Note: the PDK is modified. The flow below ran on IHP SG13G2 with a modified .lib file, in which the cells' delays, pin capacitances and power were randomly rescaled. The results are therefore not those of the original IHP SG13G2. The other PDK files (.lef, .gds, wire RC) are unchanged.

### src/rtl/mem_port_arbiter.sv
// Arbiter sharing one single-port memory between instruction fetch (if_*) and load/store (ls_*).
// One transaction at a time; load/store has priority, bounded by a starvation guard for fetch.
module mem_port_arbiter #(
    parameter int ADDR_W     = 32,
    parameter int DATA_W     = 32,
    parameter int STARVE_MAX = 4,
    parameter int TIMEOUT    = 255
) (
    input  logic                clk,
    input  logic                rst,
    input  logic                if_req,
    input  logic [ADDR_W-1:0]   if_addr,
    output logic                if_gnt,
    output logic                if_rvalid,
    output logic [DATA_W-1:0]   if_rdata,
    output logic                if_err,
    input  logic                ls_req,
    input  logic                ls_we,
    input  logic [ADDR_W-1:0]   ls_addr,
    input  logic [DATA_W-1:0]   ls_wdata,
    input  logic [DATA_W/8-1:0] ls_wstrb,
    output logic                ls_gnt,
    output logic                ls_rvalid,
    output logic [DATA_W-1:0]   ls_rdata,
    output logic                ls_err,
    output logic                mem_req,
    output logic                mem_we,
    output logic [ADDR_W-1:0]   mem_addr,
    output logic [DATA_W-1:0]   mem_wdata,
    output logic [DATA_W/8-1:0] mem_wstrb,
    input  logic                mem_gnt,
    input  logic                mem_rvalid,
    input  logic [DATA_W-1:0]   mem_rdata,
    output logic                busy
);

    localparam int STRB_W = DATA_W / 8;
    localparam int SC_W   = (STARVE_MAX > 0) ? $clog2(STARVE_MAX + 1) : 1;
    localparam int TO_W   = (TIMEOUT > 0) ? $clog2(TIMEOUT + 1) : 1;

    typedef enum logic [1:0] {
        ST_IDLE  = 2'd0,
        ST_ISSUE = 2'd1,
        ST_WAIT  = 2'd2
    } state_t;

    state_t              state_r;
    state_t              state_s;
    logic                owner_r;      // 0 = fetch, 1 = load/store
    logic [ADDR_W-1:0]   addr_r;
    logic                we_r;
    logic [DATA_W-1:0]   wdata_r;
    logic [STRB_W-1:0]   wstrb_r;
    logic [SC_W-1:0]     starve_cnt_r;
    logic [TO_W-1:0]     tmo_cnt_r;

    logic                grant_if_s;
    logic                grant_ls_s;
    logic                resp_ok_s;
    logic                timeout_s;
    logic                resp_s;
    logic                err_s;
    logic [DATA_W-1:0]   rdata_s;

    // Arbitration: load/store wins unless fetch has been starved STARVE_MAX times in a row.
    always_comb begin
        grant_if_s = 1'b0;
        grant_ls_s = 1'b0;
        if ((state_r == ST_IDLE) && !rst) begin
            if (ls_req && !(if_req && (starve_cnt_r == SC_W'(STARVE_MAX)))) begin
                grant_ls_s = 1'b1;
            end else if (if_req) begin
                grant_if_s = 1'b1;
            end else begin
                grant_if_s = 1'b0;
            end
        end else begin
            grant_ls_s = 1'b0;
        end
    end

    // A real response in WAIT beats a timeout in the same cycle; mem_rvalid means nothing in ISSUE.
    always_comb begin
        resp_ok_s = (state_r == ST_WAIT) && mem_rvalid;
        timeout_s = (state_r != ST_IDLE) && (tmo_cnt_r == TO_W'(TIMEOUT)) && !resp_ok_s;
    end

    // State register.
    always_ff @(posedge clk or posedge rst) begin
        if (rst) begin
            state_r <= ST_IDLE;
        end else begin
            state_r <= state_s;
        end
    end

    // Next-state logic.
    always_comb begin
        state_s = state_r;
        case (state_r)
            ST_IDLE: begin
                if (grant_if_s || grant_ls_s) begin
                    state_s = ST_ISSUE;
                end else begin
                    state_s = ST_IDLE;
                end
            end
            ST_ISSUE: begin
                if (timeout_s) begin
                    state_s = ST_IDLE;
                end else if (mem_gnt) begin
                    state_s = ST_WAIT;
                end else begin
                    state_s = ST_ISSUE;
                end
            end
            ST_WAIT: begin
                if (resp_ok_s || timeout_s) begin
                    state_s = ST_IDLE;
                end else begin
                    state_s = ST_WAIT;
                end
            end
            default: state_s = ST_IDLE;
        endcase
    end

    // Outputs: everything forced low while reset is asserted, without waiting for a clock.
    always_comb begin
        if_gnt    = 1'b0;
        ls_gnt    = 1'b0;
        mem_req   = 1'b0;
        mem_we    = 1'b0;
        mem_addr  = '0;
        mem_wdata = '0;
        mem_wstrb = '0;
        busy      = 1'b0;
        resp_s    = 1'b0;
        err_s     = 1'b0;
        rdata_s   = '0;
        if (!rst) begin
            case (state_r)
                ST_IDLE: begin
                    if_gnt = grant_if_s;
                    ls_gnt = grant_ls_s;
                end
                ST_ISSUE: begin
                    busy      = 1'b1;
                    mem_req   = 1'b1;
                    mem_we    = we_r;
                    mem_addr  = addr_r;
                    mem_wdata = wdata_r;
                    mem_wstrb = wstrb_r;
                    if (timeout_s) begin
                        resp_s = 1'b1;
                        err_s  = 1'b1;
                    end else begin
                        resp_s = 1'b0;
                    end
                end
                ST_WAIT: begin
                    busy = 1'b1;
                    if (resp_ok_s) begin
                        resp_s  = 1'b1;
                        rdata_s = mem_rdata;
                    end else if (timeout_s) begin
                        resp_s = 1'b1;
                        err_s  = 1'b1;
                    end else begin
                        resp_s = 1'b0;
                    end
                end
                default: busy = 1'b0;
            endcase
        end else begin
            busy = 1'b0;
        end
        if_rvalid = resp_s && !owner_r;
        if_err    = err_s && !owner_r;
        if_rdata  = owner_r ? '0 : rdata_s;
        ls_rvalid = resp_s && owner_r;
        ls_err    = err_s && owner_r;
        ls_rdata  = owner_r ? rdata_s : '0;
    end

    // Transaction capture on grant; fetch always reads with full byte enables.
    always_ff @(posedge clk or posedge rst) begin
        if (rst) begin
            owner_r <= 1'b0;
            addr_r  <= '0;
            we_r    <= 1'b0;
            wdata_r <= '0;
            wstrb_r <= '0;
        end else if (grant_ls_s) begin
            owner_r <= 1'b1;
            addr_r  <= ls_addr;
            we_r    <= ls_we;
            wdata_r <= ls_wdata;
            wstrb_r <= ls_wstrb;
        end else if (grant_if_s) begin
            owner_r <= 1'b0;
            addr_r  <= if_addr;
            we_r    <= 1'b0;
            wdata_r <= '0;
            wstrb_r <= {STRB_W{1'b1}};
        end
    end

    // Starvation counter: counts ls grants that overtook a waiting fetch.
    always_ff @(posedge clk or posedge rst) begin
        if (rst) begin
            starve_cnt_r <= '0;
        end else if (grant_ls_s && if_req) begin
            if (starve_cnt_r != SC_W'(STARVE_MAX)) begin
                starve_cnt_r <= starve_cnt_r + SC_W'(1);
            end
        end else if (grant_ls_s || grant_if_s) begin
            starve_cnt_r <= '0;
        end
    end

    // Timeout counter: cleared on grant, runs through ISSUE and WAIT.
    always_ff @(posedge clk or posedge rst) begin
        if (rst) begin
            tmo_cnt_r <= '0;
        end else if (grant_ls_s || grant_if_s) begin
            tmo_cnt_r <= '0;
        end else if (state_r != ST_IDLE) begin
            tmo_cnt_r <= tmo_cnt_r + TO_W'(1);
        end
    end

endmodule

### config.mk
export PLATFORM = ihp-sg13g2
export DESIGN_NAME = mem_port_arbiter
export DESIGN_NICKNAME = d
export VERILOG_FILES = /design/src/rtl/mem_port_arbiter.sv
export SDC_FILE = /design/constraint.sdc
export NUM_CORES = 1
export LEC_CHECK = 0
export BUFFER_PORTS_ARGS = -buffer_cell sg13g2_buf_2
export CAP_MARGIN = 20
export CORE_MARGIN = 22
export CORE_UTILIZATION = 43
export DETAILED_ROUTE_END_ITERATION = 6
export LIB_FILES = /design/modified/sg13g2_stdcell_typ_1p20V_25C.lib
export PLACE_DENSITY_LB_ADDON = 0.08
export SYNTH_ARGS = -nofsm -noshare
export SYNTH_HDL_FRONTEND = slang
export SYNTH_SLANG_ARGS = --single-unit
### constraint.sdc
create_clock -name clk -period 1.8 [get_ports clk]
set_input_delay 0.18 -clock clk [delete_from_list [all_inputs] [get_ports clk]]
set_output_delay 0.18 -clock clk [all_outputs]
set_load 0.01 [all_outputs]
### ihp-sg13g2_excerpts/config.mk
# Some lines of ihp-sg13g2/config.mk
# The design's config.mk overrides what is set with ?=.
export DONT_USE_CELLS += \
sg13g2_lgcp_1 \
sg13g2_sighold \
sg13g2_slgcp_1 \
sg13g2_dfrbp_2
export IO_PLACER_V ?= Metal2
export IO_PLACER_H ?= Metal3
export MIN_ROUTING_LAYER    ?= Metal2
export MAX_ROUTING_LAYER    ?= Metal5
### ihp-sg13g2_excerpts/tech.lef
# Some lines of ihp-sg13g2/lef/sg13g2_tech.lef
LAYER Metal1
  TYPE ROUTING ;
  DIRECTION HORIZONTAL ;
  PITCH 0.42 ;
  WIDTH 0.16 ;
END Metal1
LAYER Metal2
  TYPE ROUTING ;
  DIRECTION VERTICAL ;
  PITCH 0.48 ;
  WIDTH 0.20 ;
END Metal2
LAYER Metal3
  TYPE ROUTING ;
  DIRECTION HORIZONTAL ;
  PITCH 0.42 ;
  WIDTH 0.20 ;
END Metal3
LAYER Metal4
  TYPE ROUTING ;
  DIRECTION VERTICAL ;
  PITCH 0.48 ;
  WIDTH 0.20 ;
END Metal4
LAYER Metal5
  TYPE ROUTING ;
  DIRECTION HORIZONTAL ;
  PITCH 0.42 ;
  WIDTH 0.20 ;
END Metal5
# Some lines of ihp-sg13g2/lef/sg13g2_stdcell.lef
SITE CoreSite
  CLASS CORE ;
  SIZE 0.48 BY 3.78 ;
END CoreSite
### ihp-sg13g2_excerpts/setRC.tcl
# Some lines of ihp-sg13g2/setRC.tcl
# Resistance in kohm and capacitance in pF, per um of wire. Final timing uses extracted values instead.
set_layer_rc -layer Metal2 -resistance 2.53519E-03 -capacitance 1.69121E-04
set_layer_rc -layer Metal3 -resistance 1.54329E-03 -capacitance 1.82832E-04
set_layer_rc -layer Metal4 -resistance 6.31424E-04 -capacitance 1.66454E-04
set_layer_rc -layer Metal5 -resistance 6.84051E-04 -capacitance 8.57431E-05
set_wire_rc -signal -resistance 2.07259E-03 -capacitance 1.73072E-04
set_wire_rc -clock -resistance 2.48603E-03 -capacitance 1.44812E-04
### ihp-sg13g2_excerpts/modified/cells.lib
/* Modified .lib (not the original IHP SG13G2 values) */
/* Excerpt of the modified library that the flow read. It holds, for a selection of cell families,
   the type with the most instances after synthesis (run 1). It also covers part of the worst setup
   path after synthesis (run 1). Delay tables are given for some arcs of that path, cut to the rows
   and columns near its slews and loads. The other tables are samples, cut to their first index
   points. Other cells, attributes and tables are omitted. */
/* /design/modified/sg13g2_stdcell_typ_1p20V_25C.lib (modified) */
library (sg13g2_stdcell_typ_1p20V_25C) {
  delay_model : table_lookup;
  capacitive_load_unit (1,pf);
  leakage_power_unit : "1pW";
  time_unit : "1ns";
  voltage_unit : "1V";
  nom_voltage : 1.2;
  power_lut_template (POWER_7x7ds1) {
    variable_1 : input_transition_time;
    variable_2 : total_output_net_capacitance;
  }
  lu_table_template (TIMING_DELAY_7x7ds1) {
    variable_1 : input_net_transition;
    variable_2 : total_output_net_capacitance;
  }
  power_lut_template (passive_POWER_7x1ds1) {
    variable_1 : input_transition_time;
  }
  cell (sg13g2_a22oi_1) {
    area : 10.8486;
    cell_leakage_power : 112.481;
    pin (Y) {
      direction : "output";
      function : "!((A1*A2)+(B1*B2))";
      timing () {
        related_pin : "A1";
        timing_sense : negative_unate;
        timing_type : combinational;
        cell_rise (TIMING_DELAY_7x7ds1) {
          index_1 ("0.0186, 0.0966, 0.174");
          index_2 ("0.001, 0.0234");
          values ( \
            "0.0465048, 0.159573", \
            "0.0705441, 0.188216", \
            "0.0848394, 0.212058" \
          );
        }
      }
    }
    pin (A1) {
      direction : "input";
      capacitance : 0.00409677;
    }
    pin (A2) {
      direction : "input";
      capacitance : 0.00408631;
    }
    pin (B1) {
      direction : "input";
      capacitance : 0.00400999;
    }
    pin (B2) {
      direction : "input";
      capacitance : 0.00398031;
    }
  }
  cell (sg13g2_and2_1) {
    area : 9.072;
    cell_leakage_power : 112.84;
    pin (X) {
      direction : "output";
      function : "(A*B)";
      timing () {
        related_pin : "A";
        timing_sense : positive_unate;
        timing_type : combinational;
        cell_rise (TIMING_DELAY_7x7ds1) {
          index_1 ("0.0186, 0.0966, 0.174");
          index_2 ("0.001, 0.0234");
          values ( \
            "0.0457453, 0.0932066", \
            "0.0679562, 0.116089", \
            "0.0825316, 0.131235" \
          );
        }
      }
      internal_power () {
        related_pin : "B";
        rise_power (POWER_7x7ds1) {
          index_1 ("0.0186, 0.0966");
          index_2 ("0.001, 0.0234, 0.039");
          values ( \
            "0.0116016, 0.0121991, 0.0122026", \
            "0.0112355, 0.0117704, 0.0119135" \
          );
        }
      }
    }
    pin (A) {
      direction : "input";
      capacitance : 0.00226288;
    }
    pin (B) {
      direction : "input";
      capacitance : 0.00225715;
    }
  }
  cell (sg13g2_buf_4) {
    area : 14.5152;
    cell_leakage_power : 482.416;
    pin (X) {
      direction : "output";
      function : "A";
      timing () {
        related_pin : "A";
        timing_sense : positive_unate;
        timing_type : combinational;
        cell_fall (TIMING_DELAY_7x7ds1) {
          index_1 ("0.0186, 0.0966, 0.174, 0.3294");
          index_2 ("0.001, 0.0936, 0.156");
          values ( \
            "0.0493312, 0.10005, 0.128027", \
            "0.0788776, 0.130393, 0.158494", \
            "0.0983747, 0.151539, 0.179614", \
            "0.126119, 0.183109, 0.211282" \
          );
        }
      }
    }
    pin (A) {
      direction : "input";
      capacitance : 0.00436854;
    }
  }
  cell (sg13g2_dfrbpq_1) {
    area : 48.9888;
    cell_leakage_power : 500.306;
    pin (Q) {
      direction : "output";
      function : "IQ";
      timing () {
        related_pin : "CLK";
        timing_sense : non_unate;
        timing_type : rising_edge;
        cell_rise (TIMING_DELAY_7x7ds1) {
          index_1 ("0.0186, 0.0966");
          index_2 ("0.001, 0.0234");
          values ( \
            "0.114108, 0.161736", \
            "0.141535, 0.189582" \
          );
        }
      }
    }
    pin (CLK) {
      direction : "input";
      capacitance : 0.0034344;
      internal_power () {
        rise_power (passive_POWER_7x1ds1) {
          index_1 ("0.0186, 0.0966, 0.174");
          values ( \
            "0.012041, 0.0116199, 0.0116487" \
          );
        }
      }
    }
    pin (D) {
      direction : "input";
      capacitance : 0.00176033;
    }
    pin (RESET_B) {
      direction : "input";
      capacitance : 0.00630746;
    }
    ff (IQ,IQN) {
      clear : "RESET_B'";
      clocked_on : "CLK";
      next_state : "D";
    }
  }
  cell (sg13g2_inv_1) {
    area : 5.4432;
    cell_leakage_power : 81.9042;
    pin (Y) {
      direction : "output";
      function : "!(A)";
      timing () {
        related_pin : "A";
        timing_sense : negative_unate;
        timing_type : combinational;
        cell_rise (TIMING_DELAY_7x7ds1) {
          index_1 ("0.0186, 0.0966");
          index_2 ("0.18, 0.3");
          values ( \
            "0.404175, 0.662604", \
            "0.439567, 0.697485" \
          );
        }
      }
    }
    pin (A) {
      direction : "input";
      capacitance : 0.00355564;
    }
  }
  cell (sg13g2_nand2_1) {
    area : 7.2576;
    cell_leakage_power : 92.62;
    pin (Y) {
      direction : "output";
      function : "!(A*B)";
    }
    pin (A) {
      direction : "input";
      capacitance : 0.00360741;
    }
    pin (B) {
      direction : "input";
      capacitance : 0.00372265;
    }
  }
  cell (sg13g2_nand3_1) {
    area : 9.072;
    pin (Y) {
      direction : "output";
      function : "!(A*B*C)";
      timing () {
        related_pin : "A";
        timing_sense : negative_unate;
        timing_type : combinational;
        cell_fall (TIMING_DELAY_7x7ds1) {
          index_1 ("0.6408, 1.263, 2.5074");
          index_2 ("0.001, 0.0234, 0.039");
          values ( \
            "0.0915512, 0.261098, 0.34272", \
            "0.12197, 0.345743, 0.450012", \
            "0.16566, 0.463245, 0.60201" \
          );
        }
      }
    }
    pin (A) {
      direction : "input";
      capacitance : 0.00359971;
    }
    pin (B) {
      direction : "input";
      capacitance : 0.00376186;
    }
    pin (C) {
      direction : "input";
      capacitance : 0.00372396;
    }
  }
  cell (sg13g2_nor2_1) {
    area : 7.2576;
    pin (Y) {
      direction : "output";
      function : "!(A+B)";
      timing () {
        related_pin : "B";
        timing_sense : negative_unate;
        timing_type : combinational;
        cell_rise (TIMING_DELAY_7x7ds1) {
          index_1 ("0.0186, 0.0966");
          index_2 ("0.001, 0.0234, 0.039");
          values ( \
            "0.0333171, 0.157811, 0.242498", \
            "0.0548192, 0.190997, 0.275778" \
          );
        }
      }
    }
    pin (A) {
      direction : "input";
      capacitance : 0.0026758;
    }
    pin (B) {
      direction : "input";
      capacitance : 0.00256877;
    }
  }
  cell (sg13g2_nor3_1) {
    area : 9.072;
    cell_leakage_power : 102.691;
    pin (Y) {
      direction : "output";
      function : "!(A+B+C)";
      internal_power () {
        related_pin : "C";
        rise_power (POWER_7x7ds1) {
          index_1 ("0.0186, 0.0966, 0.174");
          index_2 ("0.001, 0.0234, 0.039");
          values ( \
            "0.00507432, 0.0056325, 0.00562151", \
            "0.00484372, 0.00526602, 0.00529179", \
            "0.0050449, 0.00517077, 0.00519752" \
          );
        }
      }
    }
    pin (A) {
      direction : "input";
      capacitance : 0.00264966;
    }
    pin (B) {
      direction : "input";
      capacitance : 0.00265959;
    }
    pin (C) {
      direction : "input";
      capacitance : 0.00255091;
    }
  }
  cell (sg13g2_o21ai_1) {
    area : 9.072;
    cell_leakage_power : 206.423;
    pin (Y) {
      direction : "output";
      function : "!((A1+A2)*B1)";
      timing () {
        related_pin : "A1";
        timing_sense : negative_unate;
        timing_type : combinational;
        cell_rise (TIMING_DELAY_7x7ds1) {
          index_1 ("0.0186, 0.0966, 0.174");
          index_2 ("0.001, 0.0234, 0.039");
          values ( \
            "0.0454522, 0.152066, 0.225069", \
            "0.0648368, 0.174102, 0.247297", \
            "0.0774411, 0.19296, 0.266423" \
          );
        }
      }
    }
    pin (A1) {
      direction : "input";
      capacitance : 0.0043493;
    }
    pin (A2) {
      direction : "input";
      capacitance : 0.00430937;
    }
    pin (B1) {
      direction : "input";
      capacitance : 0.00414042;
    }
  }
  cell (sg13g2_or2_1) {
    area : 9.072;
    cell_leakage_power : 160.853;
    pin (X) {
      direction : "output";
      function : "(A+B)";
      timing () {
        related_pin : "A";
        timing_sense : positive_unate;
        timing_type : combinational;
        cell_rise (TIMING_DELAY_7x7ds1) {
          index_1 ("0.0186, 0.0966");
          index_2 ("0.001, 0.0234, 0.039");
          values ( \
            "0.032129, 0.0697344, 0.0944912", \
            "0.0533123, 0.091216, 0.116003" \
          );
        }
      }
    }
    pin (A) {
      direction : "input";
      capacitance : 0.00269094;
    }
    pin (B) {
      direction : "input";
      capacitance : 0.00250386;
    }
  }
  cell (sg13g2_xnor2_1) {
    area : 14.5152;
    cell_leakage_power : 159.709;
    pin (Y) {
      direction : "output";
      function : "!(A^B)";
      timing () {
        related_pin : "A";
        timing_sense : non_unate;
        timing_type : combinational;
        cell_rise (TIMING_DELAY_7x7ds1) {
          index_1 ("0.0186, 0.0966, 0.174");
          index_2 ("0.001, 0.0234, 0.039");
          values ( \
            "0.0478686, 0.164045, 0.243185", \
            "0.0721053, 0.192353, 0.271814", \
            "0.0871615, 0.216803, 0.29695" \
          );
        }
      }
    }
    pin (A) {
      direction : "input";
      capacitance : 0.00601532;
    }
    pin (B) {
      direction : "input";
      capacitance : 0.00544449;
    }
  }
}
The following results are with the modified .lib, not the original.
; ---- Use of the excerpt's cells after synthesis (run 1)
[synth_cells_by_type]
columns = cell, count, area_um2
row1 = and2_1, 136, 1233.8
row2 = dfrbpq_1, 83, 4066.1
row3 = nor3_1, 83, 753.0
row4 = inv_1, 50, 272.2
row5 = nor2_1, 45, 326.6
row6 = o21ai_1, 39, 353.8
row7 = nand2_1, 35, 254.0
row8 = buf_4, 14, 203.2
row9 = xnor2_1, 5, 72.6
row10 = a22oi_1, 5, 54.2
row11 = or2_1, 3, 27.2
row12 = nand3_1, 2, 18.1
row13 = types not in the excerpt (18), 88, 1126.7
row14 = total, 588, 8761.5

; ---- Worst setup path after synthesis (run 1), arc by arc
; Ideal clock, no wire load.
[synth_launch]
kind = in2out
port_arrival_ns = 0.1800
[synth_arcs]
columns = cell, pins, edge_in_out, in_slew_ns, output_load_pF, arc_delay_ns, out_arrival_ns
row1 = inv_1, A to Y, fall to rise, 0.0000, 0.5282, 1.1459, 1.3259
row2 = nand3_1, A to Y, rise to fall, 1.6602, 0.0042, 0.1711, 1.4970
row3 = buf_4, A to X, fall to fall, 0.1584, 0.0258, 0.1086, 1.6056
row4 = buf_4, A to X, fall to fall, 0.0311, 0.0260, 0.0678, 1.6734
row5 = nor2_1, B to Y, fall to rise, 0.0276, 0.0100, 0.0864, 1.7597
[synth_capture]
t_arrival_ns = 1.7597
t_required_ns = 1.6200
path_slack_ns = -0.1397

The following results are with the modified .lib, not the original.
==> results.json, run 1 <==
{
  "status": "complete, but fails checks",
  "violations": "max-fanout violations",
  "dieArea_um2": 34870,
  "crit_required_ns": 1.62,
  "drv_fanout": 1,
  "io_buffers": 279,
  "arrival_ns": 1.28,
  "core_area_um2": 19940,
  "synth.avg_cell_area_um2": 14.90,
  "slowest_stage": "dfrbpq_1",
  "post-cts-setup-buffer-count": 0,
  "cts_tree": "built",
  "leakagePower_nw": 530.3,
  "drt-total-wl_um": 25490,
  "critPathMaxStageDelay_ns": 0.18,
  "synth-seq-area-share": 0.4641,
  "hp-class": "input pin to register",
  "avgRoutedWirePerCell_um": 27.74,
  "nets": 1047,
  "hold_viol": 0,
  "start_kind": "register",
  "io_pins": 280,
  "final_antenna_net_count": 0,
  "maxCapViolCount": 0,
  "synthesis.nets": 727,
  "grt_start_max_net_pins": 17,
  "fin_util": 0.5999,
  "ys_ff_latch": 83,
  "clkTransAtPathRegs_ns": 0.02,
  "synth_cells": 588,
  "setup_violations": 0,
  "path_class": "register to output port",
  "root_buffer": "buf_8",
  "endpoint_kind": "output port",
  "clk_latency_ns": 0.24,
  "max_freq_mhz": 687.0,
  "clock_sinks": 83,
  "grt-ovfl-total": 0,
  "fin_crit_sh": 0.8086,
  "die_y_um": 186.7,
  "rsz0062_at_grt": "false",
  "ir_drop_v": 0.01111,
  "cts_resized": 0,
  "finalSetupTns_ns": 0,
  "dp_hpwl_um": 21690,
  "gp_congestion": 0.5938,
  "cpMostUsedCell": "buf_1",
  "drt_iter0_drc": 264,
  "vias_per_cell": 5.221,
  "n_antenna_cell": 0,
  "finalClockSkew_ns": 0.004234,
  "cts_hold_buf": 0,
  "p_per_area_nw_per_um2": 743.7,
  "tightest_slew_ns": 0.2238,
  "clk_path_buf_depth": 2,
  "grt_use_total": 0.09559,
  "htreeDepth": 4,
  "syn-cell-area_um2": 8762,
  "drive_gt1_frac": 0.3428,
  "crit_fanout": 8,
  "grt_pass1_wl_um": 36570,
  "yosysUniqueCellTypes": 30,
  "syn2layout_area_growth_pct": 36.51,
  "yosys_warnings": 1,
  "std_cell_rows": 37,
  "layout_min_cycle_time_ns": 1.456,
  "route.detailed.drc": 0,
  "cts_buffers": 17,
  "detail_route.first_pass.iterations": 4,
  "antenna_found_initial": 0,
  "tap_cells": 0,
  "die_w_um": 186.7,
  "grt_pass1_vias": 5118,
  "slew_headroom": 0.9107,
  "crit_chain": "inv_1 -> nor3_1 -> buf_1 -> buf_1 -> buf_1 -> buf_1 -> and2_1 -> buf_2",
  "vias": 4798,
  "slew_violations": 0,
  "initial_core_util": 0.4394
}
## logic make-up after synthesis
group / share of synthesized area
compound gates: 0.05713
xor+xnor: 0.01325
buf+inv: 0.1100
flops: 0.4641
simple gates: 0.3556
## cell usage after synthesis
master | n | area, µm²
nor4_2 | 4 | 87.09
a21oi_1 | 3 | 27.22
xnor2_1 | 5 | 72.58
inv_1 | 50 | 272.2
nor2_1 | 45 | 326.6
nor3_2 | 5 | 81.65
dfrbpq_1 | 83 | 4066
nand2b_1 | 4 | 36.29
a21o_1 | 4 | 50.80
nand2_1 | 35 | 254.0
or3_1 | 2 | 25.40
inv_4 | 1 | 10.89
nor3_1 | 83 | 753.0
a21oi_2 | 1 | 14.52
buf_2 | 11 | 99.79
or2_1 | 3 | 27.22
o21ai_1 | 39 | 353.8
buf_8 | 12 | 283.0
nor2b_1 | 3 | 27.22
nand3_1 | 2 | 18.14
a22oi_1 | 5 | 54.24
nor2b_2 | 2 | 25.40
buf_4 | 14 | 203.2
nand4_1 | 3 | 32.66
xor2_1 | 3 | 43.55
and2_1 | 136 | 1234
buf_1 | 13 | 94.35
nand3b_1 | 1 | 12.70
nor4_1 | 13 | 141.5
nor2_2 | 3 | 32.66
## worst max-delay path, delay by kind of cell, from the launching register on
| family | cells | cell delay (ns) |
|---|---|---|
| flops | 1 | 0.18 |
| simple gates | 2 | 0.26 |
| buf+inv | 6 | 0.61 |
## layout by cell type, fill, tap and decap left out, drive strengths merged, types with 2 or more instances in the layout
master	count
buf	368
and2	136
nor3	88
dfrbpq	83
inv	64
nor2	48
o21ai	39
nand2	35
nor4	17
xnor2	5
a22oi	5
nor2b	5
nand2b	4
a21o	4
a21oi	4
or2	3
nand4	3
xor2	3
or3	2
nand3	2
## worst paths after layout
kind	startpoint	to	slack, ns	cells after the start
worst min-delay path	ls_wdata[2]	wdata_r[2]	0.07	3
worst max register to register	state_r[1]	addr_r[16]	0.64	8
worst min register to register	wdata_r[26]	wdata_r[26]	0.20	2
min in group asynchronous	rst	starve_cnt_r[0]	0.17	2
worst max-delay path	state_r[0]	mem_wdata[9]	0.34	8
max in group asynchronous	rst	wdata_r[9]	1.02	5
## power breakdown
part           switching (mW)  internal [mW]
combinational           0.906           1.05
sequential              0.308           3.85
clock                   0.693           2.09
## state kept, by name, indices dropped and copies added, names as in the netlist
signal / cells
addr_r: 32
owner_r: 1
we_r: 1
starve_cnt_r: 3
state_r: 2
wdata_r: 32
tmo_cnt_r: 8
wstrb_r: 4
## area by class of cell
cell class / count / area [µm²]
fill: 1133 / 7978
sequential: 83 / 4066
multi-input combinational: 404 / 3732
timing repair buffer: 351 / 3057
clock buffer: 17 / 749.3
inverter: 51 / 284.9
clock inverter: 13 / 70.76
## routing by layer
| metal | GRT usage | wire length, µm | vias up |
|---|---|---|---|
| Metal4 | 0 | 368 | 0 |
| Metal5 | 0 | 0 | - |
| Metal2 | 0.2224 | 12460 | 2143 |
| Metal1 | - | - | 2603 |
| Metal3 | 0.1659 | 12660 | 52 |
## per-stage QoR
step / setup WS [ns] / std cells / hold WS, ns / cell area, µm² / power (mW)
floorplan: 0.4866 / 588 / 0.1860 / 8764 / 5.490
global placement: 0.5380 / 889 / 0.1924 / 11140 / 6.093
detailed placement: 0.4984 / 889 / 0.1957 / 11140 / 6.135
CTS: 0.3053 / 919 / 0.04814 / 11960 / 8.946
global route: 0.1502 / 919 / 0.04897 / 11960 / 9.248
finish: 0.3444 / 919 / 0.06889 / 11960 / 8.895
No activity file was read; power rests on OpenSTA's default activity.
==> run 2, diff against run 1 <==
Settings changed: CORE_UTILIZATION 43 to 45.
Clock period 1.8 ns to 1.4 ns, I/O delays scaled along.
The following results are with the modified .lib, not the original.
==> run 2 against run 1 <==
  * The flow still finishes with violations (max-fanout violations)
  * Wire length shrank 0.31%
  * Critical endpoint is now if_rdata[10]
  * Largest power group unchanged
  * Final cell count is the same
  * Global-route usage grew 0.35 points
  * Setup slack lost 0.24 ns
  * Die area shrank 3.4%
  * Largest cell class unchanged
==> results.json, run 2 (synthesis gave the netlist of run 1 again) <==
{
  "fillerInstances": 1049,
  "endpoint_kind": "output port",
  "p_seq_frac": 0.463,
  "cts_buffers": 17,
  "die_y_um": 183.5,
  "slew_headroom": 0.9072,
  "slowest_stage": "dfrbpq_1",
  "path_buf_inv": 5,
  "crit_chain": "nand2b_1 -> nor3_2 -> nor2b_2 -> buf_8 -> buf_8 -> buf_2 -> buf_2 -> and2_1 -> buf_2",
  "gp_congestion": 0.6336,
  "slew_violations": 0,
  "crit_fanout": 8,
  "finalClockSkew_ns": 0.004212,
  "max_freq_mhz": 771.3,
  "cpMostUsedCell": "buf_2",
  "leakagePower_nw": 481.3,
  "switchingPower_mw": 2.458,
  "clk_latency_ns": 0.24,
  "maxCapViolCount": 0,
  "tap_cells": 0,
  "hold_viol": 0,
  "path_class": "register to output port",
  "swShare": 0.2148,
  "violations": "max-fanout violations",
  "critPathMaxStageDelay_ns": 0.17,
  "arrival_ns": 1.16,
  "grt_pass1_vias": 5270,
  "die_w_um": 183.5,
  "ir_drop_v": 0.01596,
  "dieArea_um2": 33690,
  "placed_area_um2": 11160,
  "final_cell_mix": "283 x buf_2, 136 x and2_1, 83 x nor3_1, 83 x dfrbpq_1, 66 x buf_1",
  "final_cell_count_no_fill": 919,
  "wl_metal4_um": 333,
  "top_regs": "addr_r: 32 flops, wdata_r: 32 flops, tmo_cnt_r: 8 flops",
  "hold-worst-slack_ns": 0.02903,
  "cts_tree": "built",
  "path_delay_family": "simple AND/OR/NAND/NOR gates",
  "io_pins": 280,
  "grt_pass1_wl_um": 37200,
  "layout_min_cycle_time_ns": 1.297,
  "tightest_slew_ns": 0.2327,
  "crit_required_ns": 1.26,
  "antenna_found_initial": 0,
  "drive_gt1_frac": 0.3482,
  "internal_power_mw": 8.986,
  "final_common_cell": "buf_2",
  "vias": 4928,
  "dp_cells": 887,
  "avgRoutedWirePerCell_um": 27.65,
  "hp-class": "input pin to register",
  "nets": 1047,
  "clkTransAtPathRegs_ns": 0.02,
  "clock_sinks": 83,
  "hold_path_depth": 3,
  "wl_metal3_um": 12680,
  "grt_start_max_net_pins": 17,
  "detail_route.first_pass.iterations": 4,
  "drv_fanout": 1,
  "drt-metal2-wl_um": 12400,
  "grt_use_total": 0.09906,
  "core_area_um2": 18940,
  "io_buffers": 279,
  "p_per_area_nw_per_um2": 953.7,
  "status": "complete, but fails checks",
  "reg2reg_depth": 6,
  "clockPowerShare": 0.313,
  "vias_per_cell": 5.362,
  "cp.depth": 9,
  "initial_core_util": 0.4625,
  "setup_violations": 0,
  "rsz0062_at_grt": "false",
  "root_buffer": "buf_8",
  "cts_hold_buf": 0,
  "route.detailed.drc": 0,
  "clk_path_buf_depth": 2,
  "comb_power_share": 0.223,
  "std_cell_rows": 36,
  "grt-ovfl-total": 0,
  "final_antenna_net_count": 0,
  "fin_crit_sh": 0.9261,
  "n_antenna_cell": 0,
  "drt_iter0_drc": 194,
  "finalInstanceArea_um2": 12000,
  "htreeDepth": 4,
  "syn2layout_area_growth_pct": 36.96,
  "dp_hpwl_um": 21500,
  "drt-total-wl_um": 25410,
  "start_kind": "register",
  "finalSetupTns_ns": 0
}
-- run 2: cell types whose count changed in the layout (fill, tap and decap cells not counted) --
| cell | before | now |
|---|---|---|
| nor2b_1 | 3 | 2 |
| nor2b_2 | 2 | 3 |
| buf_2 | 281 | 283 |
| buf_1 | 70 | 66 |
| buf_8 | 1 | 3 |
-- run 2: path summary, 6_finish.rpt --
kind / startpoint / to / slack [ns]
max in group asynchronous: rst / wdata_r[29] / 0.67
setup / recovery: state_r[0] / if_rdata[10] / 0.10
setup reg to reg: state_r[1] / addr_r[14] / 0.41
min in group asynchronous: rst / tmo_cnt_r[5] / 0.13
hold / removal: ls_wdata[2] / wdata_r[2] / 0.03
hold reg to reg: wdata_r[29] / wdata_r[29] / 0.20
-- run 2: final cells by class --
cell class	instances	area [µm²]	area share
clock inverter	13	70.76	0.005897
inverter	51	284.9	0.02374
sequential	83	4066	0.3388
multi-input combinational	404	3736	0.3113
timing repair buffer	351	3094	0.2578
clock buffer	17	749.3	0.06244
-- run 2: what timing repair did --
action,4_1_cts,5_1_grt
setup buffers,0,2
resized for setup,1,3
endpoints found under the setup margin,8,32
-- run 2: power by group through the flow --
stage | logic, mW | clock network, mW | registers, mW
final | 2.55 | 3.59 | 5.30
after global routing | 2.80 | 3.70 | 5.37
after CTS | 2.56 | 3.63 | 5.31
after detailed placement | 2.56 | 0 | 5.32
after global placement | 2.51 | 0 | 5.31
after floorplan | 1.85 | 0 | 5.21
-- run 2: layer usage --
metal,track usage,part of all wire
Metal5,0,0
Metal4,0.001473,0.013
Metal3,0.1726,0.50
Metal2,0.2281,0.49
-- run 2: metrics by stage --
step,power [mW],setup slack (ns),util
after floorplan,7.058,0.1666,-
after global placement,7.819,0.2654,0.5890
after detailed placement,7.877,0.2026,0.5890
after CTS,11.50,0.02244,0.6325
after global routing,11.87,0.005350,0.6335
final,11.44,0.1035,0.6335
-- run 2: worst min-delay path, stage by stage --
cell and delay (ns):
buf_2 0.05, inv_1 0.02, o21ai_1 0.04
